==> config.mk <==
export PLATFORM = asap7
export DESIGN_NAME = fwd_ctrl_flat
export DESIGN_NICKNAME = d
export VERILOG_FILES = /design/src/rtl/fwd_ctrl_if.sv /design/src/rtl/fwd_ctrl.sv /design/src/flat_wrapper.sv
export SDC_FILE = /design/constraint.sdc
export NUM_CORES = 1
export LEC_CHECK = 0
export BUFFER_PORTS_ARGS = -buffer_cell BUFx2_ASAP7_75t_R
export CAP_MARGIN = 40
export CORE_MARGIN = 3
export CORE_UTILIZATION = 54
export CORNER = TC
export DETAILED_ROUTE_END_ITERATION = 8
export PLACE_DENSITY = 0.8
export SETUP_SLACK_MARGIN = 2.0
export SLEW_MARGIN = 10
export SYNTH_ARGS = -nofsm -noshare
export SYNTH_HDL_FRONTEND = slang
export SYNTH_SLANG_ARGS = --single-unit
==> constraint.sdc <==
# times in ps, capacitances in fF
create_clock -name clk_i -period 450 [get_ports clk_i]
set_input_delay 112.5 -clock clk_i [delete_from_list [all_inputs] [get_ports clk_i]]
set_output_delay 112.5 -clock clk_i [all_outputs]
set_load 2 [all_outputs]
==> src/rtl/fwd_ctrl_if.sv <==
// ID-stage decode fields in, EX-stage operand selects / stall control out.
// WB slot contents exposed for write-after-read visibility.
interface fwd_ctrl_if #(
    parameter int ADDR_W = 5,
    parameter int CNT_W  = 16
);
    logic [ADDR_W-1:0] rs_i;
    logic [ADDR_W-1:0] rt_i;
    logic              rs_use_i;
    logic              rt_use_i;
    logic [ADDR_W-1:0] rd_i;
    logic              regwrite_i;
    logic              memread_i;
    logic              flush_i;
    logic [1:0]        fwA_o;
    logic [1:0]        fwB_o;
    logic              stall_o;
    logic [CNT_W-1:0]  stall_cnt_o;
    logic [ADDR_W-1:0] wb_rd_o;
    logic              wb_we_o;
    logic              wb_mr_o;

    modport master (
        output rs_i, rt_i, rs_use_i, rt_use_i, rd_i, regwrite_i, memread_i, flush_i,
        input  fwA_o, fwB_o, stall_o, stall_cnt_o, wb_rd_o, wb_we_o, wb_mr_o
    );

    modport slave (
        input  rs_i, rt_i, rs_use_i, rt_use_i, rd_i, regwrite_i, memread_i, flush_i,
        output fwA_o, fwB_o, stall_o, stall_cnt_o, wb_rd_o, wb_we_o, wb_mr_o
    );
endinterface

==> src/rtl/fwd_ctrl.sv <==
// Forwarding-select and load-use stall generation for the 5-stage pipeline.
// Latency: selects registered in ID, valid for the whole EX cycle; stall_o is combinational.
// Backpressure: stall_o holds PC/IF-ID for one cycle and bubbles EX; flush_i overrides stall.
module fwd_ctrl #(
    parameter int ADDR_W = 5,
    parameter int CNT_W  = 16
) (
    input  logic     clk_i,
    input  logic     rst_i,
    fwd_ctrl_if.slave bus
);

    typedef struct packed {
        logic [ADDR_W-1:0] rd;
        logic              we;
        logic              mr;
    } slot_t;

    localparam slot_t      BUBBLE = '0;
    localparam logic [1:0] SEL_ID = 2'b00;
    localparam logic [1:0] SEL_WB = 2'b01;
    localparam logic [1:0] SEL_EX = 2'b10;

    slot_t            ex_q;
    slot_t            mem_q;
    slot_t            wb_q;
    slot_t            id_slot;
    logic [1:0]       fwa_q;
    logic [1:0]       fwb_q;
    logic [1:0]       fwa_nxt;
    logic [1:0]       fwb_nxt;
    logic [CNT_W-1:0] cnt_q;
    logic             hit_rs;
    logic             hit_rt;
    logic             stall;
    logic             insert_bubble;

    // The younger writer (EX slot) wins over MEM so the most recent value is forwarded.
    function automatic logic [1:0] pick_sel(
        input logic              use_op,
        input logic [ADDR_W-1:0] src,
        input slot_t             ex,
        input slot_t             mem
    );
        logic [1:0] sel;
        sel = SEL_ID;
        if (use_op && ex.we && (ex.rd != '0) && (ex.rd == src)) begin
            sel = SEL_EX;
        end else if (use_op && mem.we && (mem.rd != '0) && (mem.rd == src)) begin
            sel = SEL_WB;
        end
        return sel;
    endfunction

    always_comb begin
        id_slot       = '{rd: bus.rd_i, we: bus.regwrite_i, mr: bus.memread_i};
        hit_rs        = bus.rs_use_i && (bus.rs_i == ex_q.rd);
        hit_rt        = bus.rt_use_i && (bus.rt_i == ex_q.rd);
        stall         = ex_q.mr && ex_q.we && (ex_q.rd != '0) && (hit_rs || hit_rt)
                        && !bus.flush_i;
        insert_bubble = stall || bus.flush_i;
        fwa_nxt       = pick_sel(bus.rs_use_i, bus.rs_i, ex_q, mem_q);
        fwb_nxt       = pick_sel(bus.rt_use_i, bus.rt_i, ex_q, mem_q);
    end

    always_ff @(posedge clk_i or posedge rst_i) begin
        if (rst_i) begin
            ex_q  <= BUBBLE;
            mem_q <= BUBBLE;
            wb_q  <= BUBBLE;
            fwa_q <= SEL_ID;
            fwb_q <= SEL_ID;
            cnt_q <= '0;
        end else begin
            wb_q  <= mem_q;
            mem_q <= ex_q;
            if (insert_bubble) begin
                ex_q  <= BUBBLE;
                fwa_q <= SEL_ID;
                fwb_q <= SEL_ID;
            end else begin
                ex_q  <= id_slot;
                fwa_q <= fwa_nxt;
                fwb_q <= fwb_nxt;
            end
            if (stall && (cnt_q != '1)) begin
                cnt_q <= cnt_q + CNT_W'(1);
            end
        end
    end

    assign bus.fwA_o       = fwa_q;
    assign bus.fwB_o       = fwb_q;
    assign bus.stall_o     = stall;
    assign bus.stall_cnt_o = cnt_q;
    assign bus.wb_rd_o     = wb_q.rd;
    assign bus.wb_we_o     = wb_q.we;
    assign bus.wb_mr_o     = wb_q.mr;

endmodule

==> src/flat_wrapper.sv <==
// flat-port wrapper written by rule: the top's interface ports become plain ports
module fwd_ctrl_flat 
#(
    parameter int ADDR_W = 5,
    parameter int CNT_W  = 16
)
  (clk_i, rst_i, bus_rs_i, bus_rt_i, bus_rs_use_i, bus_rt_use_i, bus_rd_i, bus_regwrite_i, bus_memread_i, bus_flush_i, bus_fwA_o, bus_fwB_o, bus_stall_o, bus_stall_cnt_o, bus_wb_rd_o, bus_wb_we_o, bus_wb_mr_o);
  fwd_ctrl_if #(.ADDR_W(ADDR_W), .CNT_W(CNT_W)) bus_i ();
  input  logic clk_i;
  input  logic rst_i;
  input wire logic [$bits(bus_i.rs_i)-1:0] bus_rs_i;
  input wire logic [$bits(bus_i.rt_i)-1:0] bus_rt_i;
  input wire logic [$bits(bus_i.rs_use_i)-1:0] bus_rs_use_i;
  input wire logic [$bits(bus_i.rt_use_i)-1:0] bus_rt_use_i;
  input wire logic [$bits(bus_i.rd_i)-1:0] bus_rd_i;
  input wire logic [$bits(bus_i.regwrite_i)-1:0] bus_regwrite_i;
  input wire logic [$bits(bus_i.memread_i)-1:0] bus_memread_i;
  input wire logic [$bits(bus_i.flush_i)-1:0] bus_flush_i;
  output wire logic [$bits(bus_i.fwA_o)-1:0] bus_fwA_o;
  output wire logic [$bits(bus_i.fwB_o)-1:0] bus_fwB_o;
  output wire logic [$bits(bus_i.stall_o)-1:0] bus_stall_o;
  output wire logic [$bits(bus_i.stall_cnt_o)-1:0] bus_stall_cnt_o;
  output wire logic [$bits(bus_i.wb_rd_o)-1:0] bus_wb_rd_o;
  output wire logic [$bits(bus_i.wb_we_o)-1:0] bus_wb_we_o;
  output wire logic [$bits(bus_i.wb_mr_o)-1:0] bus_wb_mr_o;
  assign bus_i.rs_i = bus_rs_i;
  assign bus_i.rt_i = bus_rt_i;
  assign bus_i.rs_use_i = bus_rs_use_i;
  assign bus_i.rt_use_i = bus_rt_use_i;
  assign bus_i.rd_i = bus_rd_i;
  assign bus_i.regwrite_i = bus_regwrite_i;
  assign bus_i.memread_i = bus_memread_i;
  assign bus_i.flush_i = bus_flush_i;
  assign bus_fwA_o = bus_i.fwA_o;
  assign bus_fwB_o = bus_i.fwB_o;
  assign bus_stall_o = bus_i.stall_o;
  assign bus_stall_cnt_o = bus_i.stall_cnt_o;
  assign bus_wb_rd_o = bus_i.wb_rd_o;
  assign bus_wb_we_o = bus_i.wb_we_o;
  assign bus_wb_mr_o = bus_i.wb_mr_o;
  fwd_ctrl #(.ADDR_W(ADDR_W), .CNT_W(CNT_W)) u_core (.clk_i(clk_i), .rst_i(rst_i), .bus(bus_i));
endmodule
After elaboration in Yosys (flattened, before gate mapping)
Index checks and enable logic that the tools add are counted.
{"block": "totals", "ff_bits": 41, "latchBits": 0, "ramBits": 0, "mem_bits_ro": 0, "inputBits": 22, "out_inout_bits": 28, "memories": 0}
{"block": "classes", "addsub": 1, "multipliers": 0, "n_div": 0, "order_cmp": 0, "n_eq_ne": 7, "shifts": 0, "mux": 7, "n_bitwise": 0, "n_reduce_logical": 24}
{"operator": "5-bit equality test", "count": 6}
{"operator": "1-bit logical AND", "count": 19}
{"operator": "16-bit by 1-bit adder with 16-bit output (second input constant)", "count": 1}
{"operator": "16-bit inequality test (second input constant)", "count": 1}
{"operator": "5-bit nonzero test", "count": 2}
{"operator": "2-bit two-way mux", "count": 4}
{"operator": "7-bit two-way mux", "count": 1}
{"operator": "1-bit logical OR", "count": 2}
{"operator": "1-bit two-way mux", "count": 2}
{"operator": "1-bit logical NOT", "count": 1}

Logic depth before layout (Yosys ltp)
{"block": "logic_depth", "word_depth": 7, "ltp_mapped": 7}

Least setup slack after synthesis
No wires, ideal clock.
{"block": "synth_path", "path_type": "in2out", "start": "input port bus_rs_i[4]", "end": "output port bus_stall_o", "t_arrival_ps": 293.8, "required_ps": 337.5, "setup_slack_ps": 43.7, "stages": 6, "n_path_buf": 1, "path_cell_list": "XNOR2x1 > OR5x1 > OR4x1 > AO21x1 > BUFx2 > NOR2x1"}
{"block": "synth_between", "elab_chain_len": 5}
{"element": "from (decl)", "line_no": "flat_wrapper.sv:11", "source": "input wire logic [$bits(bus_i.rs_i)-1:0] bus_rs_i;"}
{"element": "5-bit equality test", "line_no": "fwd_ctrl.sv:57", "source": "hit_rs = bus.rs_use_i && (bus.rs_i == ex_q.rd);"}
{"element": "1-bit logical AND", "line_no": "fwd_ctrl.sv:57"}
{"element": "1-bit logical OR", "line_no": "fwd_ctrl.sv:59", "source": "stall = ex_q.mr && ex_q.we && (ex_q.rd != '0) && (hit_rs || hit_rt)"}
{"element": "1-bit logical AND", "line_no": "fwd_ctrl.sv:59"}
{"element": "1-bit logical AND", "line_no": "fwd_ctrl.sv:60", "source": "&& !bus.flush_i;"}
{"element": "to (decl)", "line_no": "flat_wrapper.sv:21", "source": "output wire logic [$bits(bus_i.stall_o)-1:0] bus_stall_o;"}
No other way between the ends.

Final worst setup path
{"block": "layout_path", "start": "register u_core.ex_q[3] in the netlist's numbering", "end": "output port bus_stall_o"}
{"block": "layout_between", "elab_chain_len": 5, "elab_cells_between_ends": 9, "cone_classes": "2 x eq/ne; 7 x reduce/logical"}
{"element": "from (decl)", "line_no": "fwd_ctrl.sv:24", "source": "slot_t ex_q;"}
{"element": "from (signal assigned)", "line_no": "fwd_ctrl.sv:82", "source": "ex_q <= id_slot;"}
{"element": "5-bit equality test, on equally long branches", "line_no": "fwd_ctrl.sv:57, fwd_ctrl.sv:58"}
{"element": "1-bit logical AND, on equally long branches", "line_no": "fwd_ctrl.sv:57, fwd_ctrl.sv:58"}
{"element": "1-bit logical OR", "line_no": "fwd_ctrl.sv:59"}
{"element": "1-bit logical AND (*)", "line_no": "fwd_ctrl.sv:59"}
{"element": "1-bit logical AND (*)", "line_no": "fwd_ctrl.sv:60"}
Mark *: on every way between the ends. The rest lies on a longest branch, timed or not.

==> results.py <==
metrics = {
    "critical_path": {
        "crit_required_ps": 338,
        "start_kind": "flop",
        "end_kind": "output pin",
        "crit_type": "reg2out",
        "crit_fanout": 4,
        "worstPathArrival_ps": 321,
    },
    "clock_network": {
        "cts_setup_buffers": 0,
        "cts_buffers": 5,
        "ctsHoldBuffers": 0,
        "cts-root-buf": "BUFx2",
        "tritoncts": "done",
        "clock_latency_ps": 53,
        "cts_sinks": 41,
        "clockBufferDepth": 2,
        "clk_pin_slew_ps": 35,
        "cts_resized": 0,
        "cts_max_level": 2,
    },
    "routing": {
        "viasPerCell": 5.51,
        "dr_wl_m3_um": 257,
        "wl_per_cell_um": 1.73,
        "vias": 1808,
        "drc_errors": 0,
        "wl_m2_um": 177,
        "drt_pass1_iterations": 3,
        "drtIter0Drc": 65,
        "dr_wl_m4_um": 78,
        "antenna_left": 0,
        "wl_um": 568,
    },
    "layout": {
        "multiInputGateArea_um2": 10.5,
        "drive_above_1_share_pct": 31.3,
        "diodes": 0,
        "fillers": 280,
        "fin_nets": 299,
        "syn2layout_area_growth_pct": 27.6,
        "regArea_um2": 15.5,
    },
    "sta": {
        "grt_setup_unrepaired": "false",
        "slew_violations": 0,
        "tightest_slew_ps": 120,
        "holdWs_ps": 43.8,
        "min_period_ps": 433,
        "setup_tns_ps": 0,
        "relSlewSlack_pct": 62.4,
        "skew_ps": 4.54,
        "finalHoldViolations": 0,
        "setup_ws_ps": 16.5,
        "fin_crit_sh_pct": 96.3,
        "fmax_ghz": 2.31,
        "setup_viol": 0,
    },
    "power": {
        "p_sw_w": 0.0000499,
        "swShare_pct": 29.4,
        "power_frac_seq_pct": 46.8,
        "power_density_nw_per_um2": 4690,
        "p_int_w": 0.000120,
        "total_leakage_power_nw": 24.4,
        "p_comb_share_pct": 14.9,
        "p_clk_share_pct": 38.3,
        "irDropWorstVdd_uv": 1210,
    },
    "placed_design": {
        "port_buffers": 49,
        "dp_hpwl_um": 476,
        "place_congestion": 0.519,
        "dp_slack_ps": 33.7,
    },
    "floorplan": {
        "core_area_um2": 48.5,
        "die_w_um": 13.2,
        "start_util_pct": 58.5,
        "die_area_um2": 176,
        "die_h_um": 13.2,
        "ios": 50,
        "row_count": 25,
    },
    "synthesis": {
        "ys_seq_area_share_pct": 54.8,
        "ys_seq_elements": 41,
        "syn-mean-instance-area_um2": 0.159,
        "netlist_instances": 178,
        "yosysUniqueCellTypes": 27,
        "ys_warn_count": 1,
        "syn_area_um2": 28.4,
    },
    "global_route": {
        "grt_max_degree": 42,
        "first_global_vias": 1864,
        "gr-total-overflow": 0,
        "grt_pass1_wl_um": 909,
        "grtUsageTotal_pct": 4.08,
    },
    "outcome": {
        "status": "finished, final reports clean",
    },
    "min_path": {
        "hold_class": "reg2reg",
    },
    "flow_run": {
        "maxCapViolCount": 0,
    },
}
==> power by group through the flow <==
stage | combinational (W) | clock [W] | sequential [W]
3_5_place_dp | 0.0000252 | 0 | 0.0000821
5_1_grt | 0.0000272 | 0.0000693 | 0.0000798
4_1_cts | 0.0000252 | 0.0000657 | 0.0000796
2_1_floorplan | 0.0000170 | 0 | 0.0000815
3_3_place_gp | 0.0000249 | 0 | 0.0000821
6_report | 0.0000254 | 0.0000651 | 0.0000796
==> Yosys cell counts <==
cell type | number | area share (%)
AND2x2 | 4 | 1.2
AND3x1 | 8 | 2.5
AND4x1 | 3 | 1.1
AND5x1 | 2 | 0.82
AO211x2 | 1 | 0.82
AO21x1 | 2 | 0.62
AO221x1 | 1 | 0.51
AO222x2 | 1 | 0.62
BUFx2 | 1 | 0.26
BUFx6f | 1 | 0.51
DFFASRHQNx1 | 41 | 55
INVx1 | 47 | 7.2
NAND2x1 | 2 | 0.62
NOR2x1 | 6 | 1.8
OA211x2 | 1 | 0.41
OA21x2 | 2 | 0.72
OAI21x1 | 3 | 1.2
OAI22x1 | 1 | 0.51
OR2x2 | 1 | 0.31
OR3x1 | 9 | 2.8
OR3x2 | 1 | 0.36
OR4x1 | 11 | 4.0
OR5x1 | 2 | 0.82
TIEHIx1 | 1 | 0.15
XNOR2x1 | 12 | 7.4
XNOR2x2 | 5 | 2.8
XOR2x2 | 9 | 5.1
==> worst paths after layout <==
path                                 startpoint                         to  slack (ps)  cells past startpoint
worst max-delay path             u_core.ex_q[3]                bus_stall_o          17                      6
worst min-delay path            u_core.mem_q[0]         u_core.bus.wb_mr_o          44                      1
worst max register to register   u_core.ex_q[3]  u_core.bus.stall_cnt_o[7]          85                      7
worst min register to register  u_core.mem_q[0]         u_core.bus.wb_mr_o          44                      1
max in group asynchronous                 rst_i  u_core.bus.stall_cnt_o[5]         322                      3
min in group asynchronous                 rst_i         u_core.bus.wb_mr_o          94                      3
==> registers in the layout (all words and copies together), names as in the netlist <==
name                    cells
u_core.bus.stall_cnt_o     16
u_core.ex_q                 7
u_core.mem_q                7
u_core.bus.wb_rd_o          5
u_core.bus.fwA_o            2
u_core.bus.fwB_o            2
u_core.bus.wb_mr_o          1
u_core.bus.wb_we_o          1
==> worst max-delay path, stage by stage, from the launching register on <==
cell and delay, ps:
DFFASRHQNx1 86, XNOR2x1 30, OR5x1 47, OR4x1 41, AO21x1 29, NOR2x1 11, BUFx2 23
==> cell usage in the layout, fill, tap and decap left out, types with 2 or more instances in the layout <==
cell type,instances
AND2x2,4
BUFx3,5
BUFx2,55
OR5x1,2
AND4x1,3
OR3x1,9
INVx1,47
XNOR2x2,5
NAND2x1,2
DFFASRHQNx1,41
OA21x2,2
OR4x1,11
XOR2x2,9
NOR2x1,6
AO21x1,2
OAI21x1,3
AND5x1,2
AND3x1,8
TIEHIx1,41
XNOR2x1,12
BUFx10,2
==> layout make-up <==
class	count	area share, %
clock buffer	8	2.33
inverter	47	5.68
multi-input combinational	87	29.0
sequential	41	42.9
tap	50	4.03
tie	41	4.95
timing repair buffer	54	11.1
==> layer usage <==
layer | GRT usage, % | vias up
M7 | 0 | -
M5 | 2.87 | 2
M4 | 2.52 | 40
M2 | 7.15 | 957
M3 | 7.63 | 110
M6 | 0 | 0
M1 | - | 699
==> through the flow <==
step	cell area [µm²]	instances	power, W	util [%]
after CTS	36.1	327	0.000171	74.5
after global routing	36.2	328	0.000176	74.7
after detailed placement	35.3	319	0.000107	72.8
after floorplan	30.1	218	0.0000985	-
after global placement	35.3	319	0.000107	72.8
final	36.2	328	0.000170	74.7
==> kinds of logic (layout without fill, tap and decap cells) <==
kind of cell / Yosys count / count (layout) / synth area share [%]
DFF: 41 / 41 / 54.8
other: 1 / 41 / 0.154
and+or+nand+nor: 49 / 49 / 16.3
xor gates and xnor gates: 26 / 26 / 15.3
buffers and inverters: 49 / 109 / 8.02
AOI/OAI and AO/OA: 12 / 12 / 5.45
No activity file was read; power rests on OpenSTA's default activity.
